### config.mk
export PLATFORM = ihp-sg13g2
export DESIGN_NAME = alu_sequencer
export DESIGN_NICKNAME = d
export VERILOG_FILES = /design/src/rtl/alu_pkg.sv /design/src/rtl/alu_cmd_fifo.sv /design/src/rtl/alu_sequencer.sv
export SDC_FILE = /design/constraint.sdc
export NUM_CORES = 1
export LEC_CHECK = 0
export BUFFER_PORTS_ARGS = -buffer_cell sg13g2_buf_2
export CELL_PAD_IN_SITES_DETAIL_PLACEMENT = 0
export CELL_PAD_IN_SITES_GLOBAL_PLACEMENT = 1
export CORE_ASPECT_RATIO = 0.9
export CORE_MARGIN = 24
export CORE_UTILIZATION = 50
export DETAILED_ROUTE_END_ITERATION = 6
export GPL_ROUTABILITY_DRIVEN = 0
export PLACE_DENSITY = 0.92
export SETUP_SLACK_MARGIN = 0.1
export SYNTH_ARGS = -nofsm -noshare
export SYNTH_HDL_FRONTEND = slang
export SYNTH_SLANG_ARGS = --single-unit
### constraint.sdc
create_clock -name CLK -period 3.4 [get_ports CLK]
set_clock_uncertainty 0.05 [all_clocks]
set_input_delay 0.51 -clock CLK [delete_from_list [all_inputs] [get_ports CLK]]
set_output_delay 0.51 -clock CLK [all_outputs]
set_load 0.005 [all_outputs]
### src/rtl/alu_pkg.sv
// ---------------------------------------------------------------------------
// alu_pkg
//   Shared definitions for the ALU issue sequencer: operation codes, default
//   per-operation ENABLE latencies, the command record carried through the
//   command FIFO, and the sequencer state encoding.
// ---------------------------------------------------------------------------
package alu_pkg;

    typedef enum logic [1:0] {
        OP_ADD  = 2'b00,
        OP_SUB  = 2'b01,
        OP_MULT = 2'b10,
        OP_DIV  = 2'b11
    } alu_op_t;

    localparam int DEF_ADD_LAT = 1;
    localparam int DEF_SUB_LAT = 1;
    localparam int DEF_MUL_LAT = 8;
    localparam int DEF_DIV_LAT = 8;

    // {op, a, b}
    localparam int CMD_W = 18;

    typedef struct packed {
        logic [1:0] op;
        logic [7:0] a;
        logic [7:0] b;
    } cmd_t;

    typedef enum logic [1:0] {
        ST_IDLE    = 2'b00,
        ST_EXEC    = 2'b01,
        ST_CAPTURE = 2'b10,
        ST_RESP    = 2'b11
    } seq_state_t;

endpackage

### src/rtl/alu_cmd_fifo.sv
// ---------------------------------------------------------------------------
// alu_cmd_fifo
//   Synchronous command FIFO for the ALU sequencer. Head entry is presented
//   combinationally on rd_data; pop advances it on the clock edge.
//
//   CLK      in   clock, rising edge
//   RESET    in   synchronous, active-low reset
//   push     in   write wr_data (ignored when full)
//   pop      in   drop head entry (ignored when empty)
//   wr_data  in   entry to write
//   rd_data  out  current head entry
//   full     out  no free entries
//   empty    out  no valid entries
//   count    out  number of valid entries
// ---------------------------------------------------------------------------
module alu_cmd_fifo
    import alu_pkg::*;
#(
    parameter int DEPTH = 4,
    parameter int WIDTH = CMD_W
) (
    input  logic                     CLK,
    input  logic                     RESET,
    input  logic                     push,
    input  logic                     pop,
    input  logic [WIDTH-1:0]         wr_data,
    output logic [WIDTH-1:0]         rd_data,
    output logic                     full,
    output logic                     empty,
    output logic [$clog2(DEPTH):0]   count
);

    localparam int AW = $clog2(DEPTH);
    localparam logic [AW:0]   FULL_CNT = DEPTH[AW:0];
    localparam logic [AW:0]   CNT_ONE  = 1;
    localparam logic [AW-1:0] PTR_ONE  = 1;

    logic [WIDTH-1:0] mem [DEPTH];
    logic [AW-1:0]    wr_ptr;
    logic [AW-1:0]    rd_ptr;
    logic             do_push;
    logic             do_pop;

    assign do_push = push && !full;
    assign do_pop  = pop && !empty;
    assign full    = (count == FULL_CNT);
    assign empty   = (count == '0);
    assign rd_data = mem[rd_ptr];

    always_ff @(posedge CLK) begin
        if (!RESET) begin
            wr_ptr <= '0;
            rd_ptr <= '0;
            count  <= '0;
        end else begin
            if (do_push) wr_ptr <= wr_ptr + PTR_ONE;
            if (do_pop)  rd_ptr <= rd_ptr + PTR_ONE;
            case ({do_push, do_pop})
                2'b10:   count <= count + CNT_ONE;
                2'b01:   count <= count - CNT_ONE;
                default: count <= count;
            endcase
        end
    end

    // Storage carries no reset; only the pointers define validity.
    always_ff @(posedge CLK) begin
        if (do_push) mem[wr_ptr] <= wr_data;
    end

endmodule

### src/rtl/alu_sequencer.sv
// ---------------------------------------------------------------------------
// alu_sequencer
//   Issue stage for the 8-bit signed ALU. Buffers commands, holds ENABLE
//   for a fixed per-operation latency, captures the ALU outputs and offers
//   them on a valid/ready response port. DIV by zero is answered with
//   rsp_err without invoking the ALU.
//
//   CLK, RESET                  clock / synchronous active-low reset
//   cmd_valid/ready/op/a/b      command port (valid/ready)
//   operand_a/b, alu_operation  operands and op to the ALU (held outside EXEC)
//   ENABLE                      ALU enable, high for LAT(op) cycles
//   alu_result/result2/carry_out/flags   ALU outputs
//   rsp_valid/ready/op/result/result2/carry/flags/err   response port
//
//   state    | meaning
//   ---------+-----------------------------------------------------------
//   IDLE     | nothing in flight; pops the FIFO head when one is present
//   EXEC     | ENABLE high, down-counter runs to zero
//   CAPTURE  | ENABLE low for one cycle; ALU outputs registered at its end
//   RESP     | response offered; on handshake pop next command or go IDLE
// ---------------------------------------------------------------------------
module alu_sequencer
    import alu_pkg::*;
#(
    parameter int FIFO_DEPTH = 4,
    parameter int ADD_LAT    = DEF_ADD_LAT,
    parameter int SUB_LAT    = DEF_SUB_LAT,
    parameter int MUL_LAT    = DEF_MUL_LAT,
    parameter int DIV_LAT    = DEF_DIV_LAT
) (
    input  logic       CLK,
    input  logic       RESET,
    input  logic       cmd_valid,
    output logic       cmd_ready,
    input  logic [1:0] cmd_op,
    input  logic [7:0] cmd_a,
    input  logic [7:0] cmd_b,
    output logic [7:0] operand_a,
    output logic [7:0] operand_b,
    output logic [1:0] alu_operation,
    output logic       ENABLE,
    input  logic [7:0] alu_result,
    input  logic [7:0] alu_result2,
    input  logic       alu_carry_out,
    input  logic [3:0] alu_flags,
    output logic       rsp_valid,
    input  logic       rsp_ready,
    output logic [1:0] rsp_op,
    output logic [7:0] rsp_result,
    output logic [7:0] rsp_result2,
    output logic       rsp_carry,
    output logic [3:0] rsp_flags,
    output logic       rsp_err
);

    localparam int AW = $clog2(FIFO_DEPTH);
    localparam logic [AW:0] DEPTH_CNT = FIFO_DEPTH[AW:0];

    cmd_t        fifo_wr;
    cmd_t        fifo_head;
    logic        fifo_push;
    logic        fifo_pop;
    logic        fifo_full;
    logic        fifo_empty;
    logic [AW:0] fifo_count;

    seq_state_t  state;
    seq_state_t  state_nxt;
    logic [7:0]  cnt;
    logic [7:0]  cnt_nxt;
    logic [7:0]  head_lat_m1;
    logic        head_is_div0;
    logic        issue_div0;
    logic        do_capture;

    assign fifo_wr   = '{op: cmd_op, a: cmd_a, b: cmd_b};
    assign cmd_ready = (fifo_count < DEPTH_CNT);
    assign fifo_push = cmd_valid && !fifo_full;

    alu_cmd_fifo #(
        .DEPTH (FIFO_DEPTH),
        .WIDTH (CMD_W)
    ) u_cmd_fifo (
        .CLK     (CLK),
        .RESET   (RESET),
        .push    (fifo_push),
        .pop     (fifo_pop),
        .wr_data (fifo_wr),
        .rd_data (fifo_head),
        .full    (fifo_full),
        .empty   (fifo_empty),
        .count   (fifo_count)
    );

    always_comb begin
        head_lat_m1 = 8'(DIV_LAT - 1);
        case (fifo_head.op)
            OP_ADD:  head_lat_m1 = 8'(ADD_LAT - 1);
            OP_SUB:  head_lat_m1 = 8'(SUB_LAT - 1);
            OP_MULT: head_lat_m1 = 8'(MUL_LAT - 1);
            default: head_lat_m1 = 8'(DIV_LAT - 1);
        endcase
    end

    assign head_is_div0 = (fifo_head.op == OP_DIV) && (fifo_head.b == 8'd0);
    assign issue_div0   = fifo_pop && head_is_div0;

    always_comb begin
        state_nxt  = state;
        cnt_nxt    = cnt;
        fifo_pop   = 1'b0;
        do_capture = 1'b0;
        case (state)
            ST_IDLE: begin
                fifo_pop = !fifo_empty;
            end
            ST_EXEC: begin
                if (cnt != 8'd0) cnt_nxt = cnt - 8'd1;
                else             state_nxt = ST_CAPTURE;
            end
            ST_CAPTURE: begin
                do_capture = 1'b1;
                state_nxt  = ST_RESP;
            end
            ST_RESP: begin
                if (rsp_ready) begin
                    fifo_pop  = !fifo_empty;
                    state_nxt = ST_IDLE;
                end
            end
            default: state_nxt = ST_IDLE;
        endcase
        // A pop from IDLE or RESP issues the head directly; DIV by zero
        // bypasses the ALU and is answered on the very next cycle.
        if (fifo_pop) begin
            if (head_is_div0) begin
                state_nxt = ST_RESP;
            end else begin
                state_nxt = ST_EXEC;
                cnt_nxt   = head_lat_m1;
            end
        end
    end

    assign ENABLE    = (state == ST_EXEC);
    assign rsp_valid = (state == ST_RESP);

    always_ff @(posedge CLK) begin
        if (!RESET) begin
            state         <= ST_IDLE;
            cnt           <= 8'd0;
            operand_a     <= 8'd0;
            operand_b     <= 8'd0;
            alu_operation <= 2'd0;
            rsp_op        <= 2'd0;
            rsp_result    <= 8'd0;
            rsp_result2   <= 8'd0;
            rsp_carry     <= 1'b0;
            rsp_flags     <= 4'd0;
            rsp_err       <= 1'b0;
        end else begin
            state <= state_nxt;
            cnt   <= cnt_nxt;
            if (fifo_pop) begin
                operand_a     <= fifo_head.a;
                operand_b     <= fifo_head.b;
                alu_operation <= fifo_head.op;
            end
            if (issue_div0) begin
                rsp_op      <= fifo_head.op;
                rsp_result  <= 8'd0;
                rsp_result2 <= 8'd0;
                rsp_carry   <= 1'b0;
                rsp_flags   <= 4'd0;
                rsp_err     <= 1'b1;
            end else if (do_capture) begin
                rsp_op      <= alu_operation;
                rsp_result  <= alu_result;
                rsp_result2 <= alu_result2;
                rsp_carry   <= alu_carry_out;
                rsp_flags   <= alu_flags;
                rsp_err     <= 1'b0;
            end
        end
    end

endmodule

==> flow_summary_export.csv, run 1 <==
group,metric,value,unit
outcome,status,"finished with violations",
outcome,failed_checks,"max-fanout violations",
sta,hold_ws,0.2458,ns
logic_synthesis,synth_comb_area_leader,"multiplexers",
sta,fin_ws,1.101,ns
routing,routedWlPerCell,25.65,um
floorplanning,die_h,188.0,um
layout,drive_gt1_share,18.56,%
logic_synthesis,muxShareOfSynthArea,18.29,%
placed_design,dp_hpwl,14460,um
setup_path,r2r_end,"rsp_result[5]",
min_path,worstHoldStart,"operand_a[1]",
logic_synthesis,ys_types,34,
setup_path,crit_required,3.59,ns
global_routing,grt_max_degree,17,
floorplanning,tap_cells,0,
floorplanning,pin_count,88,
sta,drv_slew,0,
floorplanning,dieArea,0.03828,mm^2
power,ir_drop,5.337,mV
clock_network,cts_resized,0,
setup_path,cp_max_fo,8,
clock_network,insertion_delay,0.37,ns
clock_network,cts_root_buffer,"buf_8",
clock_network,clkTransAtPathRegs,0.02,ns
layout,final_cell_mix,"dfrbpq_1, tiehi, buf_2, mux2_1, a21oi_1",
clock_network,cts_num_sinks,133,
sta,finalSetupViolations,0,
min_path,hold_path.class,"reg2reg",
setup_path,critPathLaunchType,"flip-flop",
placed_design,dp_slack,1.142,ns
layout,final_util,66.12,%
sta,setup_tns,0,ns
setup_path,crit_type,"reg2reg",
min_path,hold_depth,2,
sta,finalCritPeriodShare,67.61,%
sta,hold_viol,0,
logic_synthesis,syn_inst,479,
routing,first_pass_iters,4,
sta,rsz0062_at_grt,"false",
sta,relSlewSlack,71.36,%
clock_network,cts-hold-fix-buffers,0,
floorplanning,die_w,203.6,um
routing,vias,4063,
logic_synthesis,synth_top_area_share,59.81,%
logic_synthesis,yosys_warnings,1,
sta,fin_crit,2.299,ns
floorplanning,initial_core_util,51.47,%
placed_design,postPlaceCellArea,0.01246,mm^2
clock_network,cts.htree.levels,5,
clock_network,cts_buffers,49,
setup_path,r2r_cells,7,
logic_synthesis,synth-simple-area-share,10.48,%
layout,fillCellCount,950,
routing,vias_per_cell,5.425,
logic_synthesis,syn_avg_cell_area,22.74,um^2
logic_synthesis,synth_xor_area_share,1.332,%
routing,antenna_left,0,
layout,syn_to_final_growth,28.45,%
sta,max_freq,435.0,MHz
clock_network,cts_tree,"built",
sta,worstMarginPinSlew,0.7182,ns
floorplanning,rows,36,
logic_synthesis,ys_seq_area_share,59.81,%
sta,drv_fanout,1,
flow_run,drv_cap,0,
routing,drc,0,
layout,nets,789,
global_routing,grt_pass1_vias,4347,
layout,design_area,0.01399,mm^2
clock_network,clockBufferDepth,3,
power,powerDensity,421.3,mW/mm^2
setup_path,cp-end-kind,"flip-flop",
routing,wirelength,19210,um
clock_network,cts_setup_buffers,0,
global_routing,grt_pass1_wl,29980,um
power,p_leak,0.5577,uW
global_routing,track_usage,6.773,%
global_routing,grt-ovfl-total,0,
setup_path,r2r_slack,1.10,ns
routing,drt-initial-drc-count,148,
logic_synthesis,netlist_area,0.01089,mm^2
setup_path,worstPathArrival,2.48,ns
logic_synthesis,ys_ff_latch,133,
floorplanning,core-area,0.02116,mm^2
logic_synthesis,yosysTopAreaCell,"dfrbpq_1",
min_path,holdPathEnd,"operand_a[1]",
placed_design,port_buffers,87,
logic_synthesis,synth_area_leaders,"dfrbpq_1, mux2_1, mux4_1",
logic_synthesis,synth_flop_cell,"dfrbpq_1",
global_routing,antenna_found_initial,0,
logic_synthesis,synth_compound_area_share,5.962,%
layout,n_antenna_cell,0,
## metal layers
metal   routed length [um]  share of wire [%]  track usage (%)  up-vias
Metal4                 190               0.99                0        0
Metal1                   -                  -                -     2202
Metal2               10470                 54            16.52     1818
Metal5                   0                  0                0        -
Metal3                8552                 45            11.13       43
## cell type report
cell class	count	area, um^2	share of cell area (%)
clock inverter	5	27.22	0.1945
clock buffer	49	1504	10.75
tie	133	965.3	6.898
multi-input combinational	304	3928	28.07
inverter	7	38.10	0.2723
timing repair buffer	118	1014	7.248
sequential	133	6516	46.56
## cell usage after synthesis, types with 3 or more instances
library cell,instances
a21oi_1,47
a221oi_1,3
and2_1,3
and3_1,3
buf_1,20
buf_2,6
buf_4,3
buf_8,3
dfrbpq_1,133
inv_1,7
mux2_1,72
mux4_1,18
nand2_1,45
nand3_1,7
nand4_1,3
nor2_1,33
nor2b_1,26
nor3_1,5
o21ai_1,13
or2_1,3
xnor2_1,6
xor2_1,4
## flip-flops by register name, indices dropped and copies added, names as in the netlist, 3 cells and up, named ones only
signal / cells
rsp_result2: 8
cnt: 8
u_cmd_fifo.count: 3
rsp_flags: 4
u_cmd_fifo.mem: 72
operand_a: 8
rsp_result: 8
operand_b: 8
## worst max-delay path, cell delays in order, from the launching register on
cell      delay, ns
dfrbpq_1       0.31
buf_1          0.33
mux4_1         0.33
nor2_1         0.12
nand4_1        0.30
o21ai_1        0.40
buf_1          0.24
nor2_1         0.09
## through the flow
step / power [uW] / instances
floorplan: 3652 / 611
global placement: 3908 / 695
detailed placement: 3951 / 695
CTS: 5928 / 749
global route: 6141 / 749
finish: 5895 / 749
## logic make-up after synthesis
kind of cell | Yosys count
AND/OR/NAND/NOR | 136
flip-flops | 133
multiplexers | 90
AO/OA/AOI/OAI | 68
buffers and inverters | 41
XOR/XNOR | 10
other | 1
## report_power, final
part	switching, uW	internal, uW
registers	190	2750
clock network	561	1400
logic	470	525
## worst max path at each step
stage | startpoint | end | slack [ns]
after floorplan | flip-flop | rsp_carry | 1.93
after global placement | flip-flop | rsp_result2[3] | 1.27
after detailed placement | flip-flop | rsp_result[5] | 1.14
after CTS | flip-flop | rsp_result[5] | 1.09
after global routing | flip-flop | rsp_result2[1] | 0.88
final | flip-flop | rsp_result[5] | 1.10
No activity file was read; power rests on OpenSTA's default activity.
==> inputs of run 2 (changes only) <==
--- a/config.mk
+++ b/config.mk
@@ -10,10 +10,10 @@
 export CELL_PAD_IN_SITES_GLOBAL_PLACEMENT = 1
 export CORE_ASPECT_RATIO = 0.9
 export CORE_MARGIN = 24
-export CORE_UTILIZATION = 50
+export CORE_UTILIZATION = 48
 export DETAILED_ROUTE_END_ITERATION = 6
 export GPL_ROUTABILITY_DRIVEN = 0
-export PLACE_DENSITY = 0.92
+export PLACE_DENSITY = 0.89
 export SETUP_SLACK_MARGIN = 0.1
 export SYNTH_ARGS = -nofsm -noshare
 export SYNTH_HDL_FRONTEND = slang
==> constraint.sdc (replaced) <==
create_clock -name CLK -period 2.3 [get_ports CLK]
set_clock_uncertainty 0.05 [all_clocks]
set_input_delay 0.345 -clock CLK [delete_from_list [all_inputs] [get_ports CLK]]
set_output_delay 0.345 -clock CLK [all_outputs]
set_load 0.005 [all_outputs]
==> flow_summary_export.csv, run 2 (same netlist as run 1, synthesis figures left out) <==
group,metric,value,unit
outcome,status,"finished with violations",
clock_network,cts_tree,"built",
routing,routedWlPerCell,25.39,um
sta,finalCritPeriodShare,80.45,%
floorplanning,dieArea,0.03948,mm^2
routing,antenna_left,0,
sta,setup_tns,0,ns
clock_network,insertion_delay,0.37,ns
global_routing,grt_pass1_wl,29880,um
setup_path,cp_max_fo,8,
setup_path,worstPathArrival,2.04,ns
flow_run,drv_cap,0,
layout,largest_reg_flops,72,
clock_network,cts-hold-fix-buffers,0,
global_routing,grt-ovfl-total,0,
clock_network,cts_num_sinks,133,
setup_path,r2r_cells,7,
global_routing,grt_pass1_vias,4419,
layout,nets,793,
sta,rsz0062_at_grt,"false",
clock_network,cts.htree.levels,5,
sta,hold_viol,0,
floorplanning,rows,37,
sta,fin_crit,1.850,ns
clock_network,cts_resized,0,
power,powerDensity,620.1,mW/mm^2
setup_path,crit_type,"reg2reg",
clock_network,cts_root_buffer,"buf_8",
layout,top_register,"u_cmd_fifo.mem",
setup_path,cp-end-kind,"flip-flop",
clock_network,clockBufferDepth,3,
layout,n_antenna_cell,0,
global_routing,antenna_found_initial,0,
outcome,failed_checks,"max-fanout violations",
clock_network,cts_setup_buffers,0,
sta,drv_fanout,1,
clock_network,clkTransAtPathRegs,0.02,ns
power,ir_drop,6.628,mV
layout,final_cell_mix,"dfrbpq_1, tiehi, buf_2, mux2_1, a21oi_1",
layout,drive_gt1_share,18.99,%
routing,vias,4091,
sta,max_freq,540.5,MHz
power,p_total,8700,uW
layout,final_util,63.33,%
sta,relSlewSlack,83.46,%
power,p_leak,0.6114,uW
sta,finalSetupViolations,0,
sta,worstMarginPinSlew,0.4147,ns
routing,wirelength,19120,um
setup_path,r2r_slack,0.45,ns
setup_path,crit_required,2.49,ns
routing,first_pass_iters,4,
clock_network,cts_buffers,49,
floorplanning,tap_cells,0,
placed_design,port_buffers,87,
floorplanning,core-area,0.02215,mm^2
layout,syn_to_final_growth,28.78,%
routing,drc,0,
routing,drt-initial-drc-count,159,
setup_path,critPathLaunchType,"flip-flop",
floorplanning,die_w,206.8,um
global_routing,track_usage,6.641,%
routing,vias_per_cell,5.433,
floorplanning,initial_core_util,49.17,%
floorplanning,die_h,190.9,um
placed_design,dp_hpwl,14530,um
global_routing,grt_max_degree,17,
min_path,hold_path.class,"in2reg",
sta,drv_slew,0,
floorplanning,pin_count,88,
min_path,hold_depth,3,
-- run 2: changes by cell type in the layout (fill, tap and decap cells not counted) --
| cell | change |
|---|---|
| buf_2 | +4 |
-- run 2: cell type report --
class / count / area, um^2
multi-input combinational: 304 / 3928
clock buffer: 49 / 1504
fill: 1060 / 8125
clock inverter: 5 / 27.22
tie: 133 / 965.3
sequential: 133 / 6516
timing repair buffer: 122 / 1051
inverter: 7 / 38.10
-- run 2: critical path, cell delays in order (launching register included) --
cell and delay, ns:
dfrbpq_1 0.24, buf_2 0.19, mux4_1 0.29, nor4_2 0.17
nand4_1 0.21, o21ai_1 0.28, buf_1 0.22, nor2_1 0.07
-- run 2: where the power goes --
group	switching, uW	internal [uW]	total [uW]
clock network	823	2060	2890
logic	691	777	1470
registers	273	4070	4340
-- run 2: worst paths after layout --
| kind | start | endpoint |
|---|---|---|
| max | flip-flop | rsp_result2[5] |
| min | alu_result2[0] | rsp_result2[0] |
| max reg2reg | flip-flop | rsp_result2[5] |
| min reg2reg | operand_a[5] | operand_a[5] |
-- run 2: metrics by stage --
stage / cells / instance area (um^2) / worst slack [ns] / hold slack, ns
finish: 753 / 14030 / 0.4498 / 0.1135
global route: 753 / 14030 / 0.2408 / 0.08186
CTS: 753 / 14030 / 0.4352 / 0.09622
detailed placement: 699 / 12500 / 0.4357 / 0.2449
global placement: 699 / 12500 / 0.4912 / 0.2413
floorplan: 611 / 11850 / 0.8330 / 0.2339
-- run 2: metal layers --
metal / vias up / wire, um / global-route usage [%]
Metal2: 1844 / 10090 / 16.00
Metal4: 0 / 116 / 0.05603
Metal5: - / 0 / 0
Metal1: 2215 / - / -
Metal3: 32 / 8913 / 11.00
==> inputs of run 3 (changes only) <==
--- a/config.mk
+++ b/config.mk
@@ -10,10 +10,10 @@
 export CELL_PAD_IN_SITES_GLOBAL_PLACEMENT = 1
 export CORE_ASPECT_RATIO = 0.9
 export CORE_MARGIN = 24
-export CORE_UTILIZATION = 48
+export CORE_UTILIZATION = 43
 export DETAILED_ROUTE_END_ITERATION = 6
 export GPL_ROUTABILITY_DRIVEN = 0
-export PLACE_DENSITY = 0.89
+export PLACE_DENSITY = 0.84
 export SETUP_SLACK_MARGIN = 0.1
 export SYNTH_ARGS = -nofsm -noshare
 export SYNTH_HDL_FRONTEND = slang
==> constraint.sdc (replaced) <==
create_clock -name CLK -period 1.54 [get_ports CLK]
set_clock_uncertainty 0.05 [all_clocks]
set_input_delay 0.231 -clock CLK [delete_from_list [all_inputs] [get_ports CLK]]
set_output_delay 0.231 -clock CLK [all_outputs]
set_load 0.005 [all_outputs]
==> flow_summary_export.csv, run 3 (same netlist as run 1, synthesis figures left out) <==
group,metric,value,unit
floorplanning,tap_cells,0,
clock_network,cts_num_sinks,133,
layout,top_register,"u_cmd_fifo.mem",
routing,wirelength,20370,um
flow_run,drv_cap,0,
setup_path,critPathCapture,"rsp_flags[3]",
sta,hold_viol,0,
setup_path,cp-end-kind,"flip-flop",
global_routing,grt_max_degree,17,
placed_design,place_inst,716,
floorplanning,die_w,215.8,um
placed_design,port_buffers,87,
routing,dr_wl_metal3,8875,um
power,p_leak,0.7404,uW
outcome,status,"finished with violations",
routing,first_pass_iters,4,
sta,worstMarginPinSlew,0.2697,ns
floorplanning,dieArea,0.04294,mm^2
sta,fin_crit,1.551,ns
setup_path,crit_type,"reg2reg",
floorplanning,rows,39,
clock_network,cts.htree.levels,5,
min_path,hold_path.class,"in2reg",
sta,fin_ws,-0.01065,ns
floorplanning,initial_core_util,44.11,%
setup_path,r2r_end,"rsp_flags[3]",
global_routing,track_usage,6.351,%
layout,final_cell_mix,"tiehi, dfrbpq_1, buf_2, mux2_1, buf_1",
setup_path,r2r_slack,-0.01,ns
clock_network,clockBufferDepth,3,
layout,syn_to_final_growth,35.81,%
setup_path,worstPathArrival,1.74,ns
setup_path,cp_max_fo,8,
layout,nets,842,
setup_path,crit_required,1.73,ns
clock_network,cts_tree,"built",
layout,drive_gt1_share,21.17,%
sta,finalSetupViolations,7,
setup_path,r2r_cells,7,
layout,fillCellCount,1199,
layout,layout_commonest_cell,"tiehi",
routing,drc,0,
sta,finalCritPeriodShare,100.7,%
routing,drt-initial-drc-count,168,
routing,dr_wl_metal4,190,um
sta,drv_fanout,1,
layout,final_util,59.91,%
layout,final_cells,803,
sta,rsz0062_at_grt,"true",
clock_network,cts_root_buffer,"buf_8",
floorplanning,core-area,0.02470,mm^2
routing,vias_per_cell,5.323,
routing,routedWlPerCell,25.37,um
routing,drt-metal2-wl,11310,um
floorplanning,die_h,199,um
outcome,failed_checks,"max-fanout violations, negative setup slack",
routing,vias,4274,
sta,drv_slew,0,
global_routing,grt-ovfl-total,0,
global_routing,grt_pass1_wl,30750,um
layout,largest_reg_flops,72,
setup_path,critPathLaunchType,"flip-flop",
global_routing,antenna_found_initial,0,
layout,n_antenna_cell,0,
power,powerDensity,896.4,mW/mm^2
sta,relSlewSlack,89.24,%
power,ir_drop,8.739,mV
global_routing,grt_pass1_vias,4589,
clock_network,insertion_delay,0.37,ns
clock_network,clkTransAtPathRegs,0.02,ns
floorplanning,pin_count,88,
placed_design,dp_hpwl,15300,um
clock_network,cts_buffers,49,
sta,max_freq,644.9,MHz
routing,antenna_left,0,
## run 3: cell type report
type / count / area (um^2) / area share [%]
Inverter: 7 / 38.10 / 0.2575
Clock inverter: 5 / 27.22 / 0.1840
Timing Repair Buffer: 171 / 1760 / 11.90
Sequential cell: 133 / 6519 / 44.06
Multi-Input combinational cell: 304 / 3974 / 26.86
Tie cell: 133 / 965.3 / 6.524
Clock buffer: 50 / 1511 / 10.22
## run 3: worst min-delay path by stage
stage | depth (start not counted) | slack (ns) | start | end
floorplan | 2 | 0.23 | cnt[4] | cnt[4]
global placement | 2 | 0.24 | operand_a[4] | operand_a[4]
detailed placement | 2 | 0.24 | operand_a[4] | operand_a[4]
CTS | 3 | 0.0004 | alu_result2[1] | rsp_result2[1]
global route | 2 | 0.003 | cmd_b[5] | u_cmd_fifo.mem[3][5]
finish | 3 | 0.02 | alu_result[4] | rsp_result[4]
## run 3: what timing repair did
action | 4_1_cts | 5_1_grt
endpoints found under the setup margin | 40 | 43
hold buffers | 11 | 10
endpoints found under the hold margin | 11 | 13
gates resized for setup | 11 | 11
setup buffers | 6 | 5
pin swaps | 9 | 4
## run 3: where the power goes
group / internal (uW) / total, uW / switching [uW]
logic: 1320 / 2410 / 1090
registers: 6080 / 6510 / 424
clock network: 3090 / 4350 / 1250
## run 3: metal layers
layer   share of wire [%]  vias up  GRT usage [%]
Metal1                  -     2315              -
Metal2                 56     1928          15.88
Metal3                 44       31          10.12
Metal4               0.93        0              0
Metal5                  0        -              0
## run 3: critical path, stage by stage, from the launching register on
cell and delay (ns):
dfrbpq_2 0.26, mux4_1 0.29, nor4_2 0.20, nand4_1 0.20
o21ai_1 0.19, buf_8 0.13, buf_16 0.07, nor2_2 0.03
## run 3: through the flow
| stage | power (uW) | setup TNS, ns | hold WS, ns | area, um^2 | setup slack (ns) |
|---|---|---|---|---|---|
| 5_1_grt | 13810 | -1.584 | 0.003012 | 14790 | -0.1221 |
| 4_1_cts | 13270 | -0.01103 | 0.0004126 | 14550 | -0.003460 |
| 6_report | 13260 | -0.05033 | 0.02466 | 14790 | -0.01065 |
| 3_3_place_gp | 8758 | -0.1973 | 0.2394 | 12720 | -0.01669 |
| 2_1_floorplan | 8065 | 0 | 0.2339 | 11850 | 0.1080 |
| 3_5_place_dp | 8845 | -1.336 | 0.2419 | 12720 | -0.08301 |
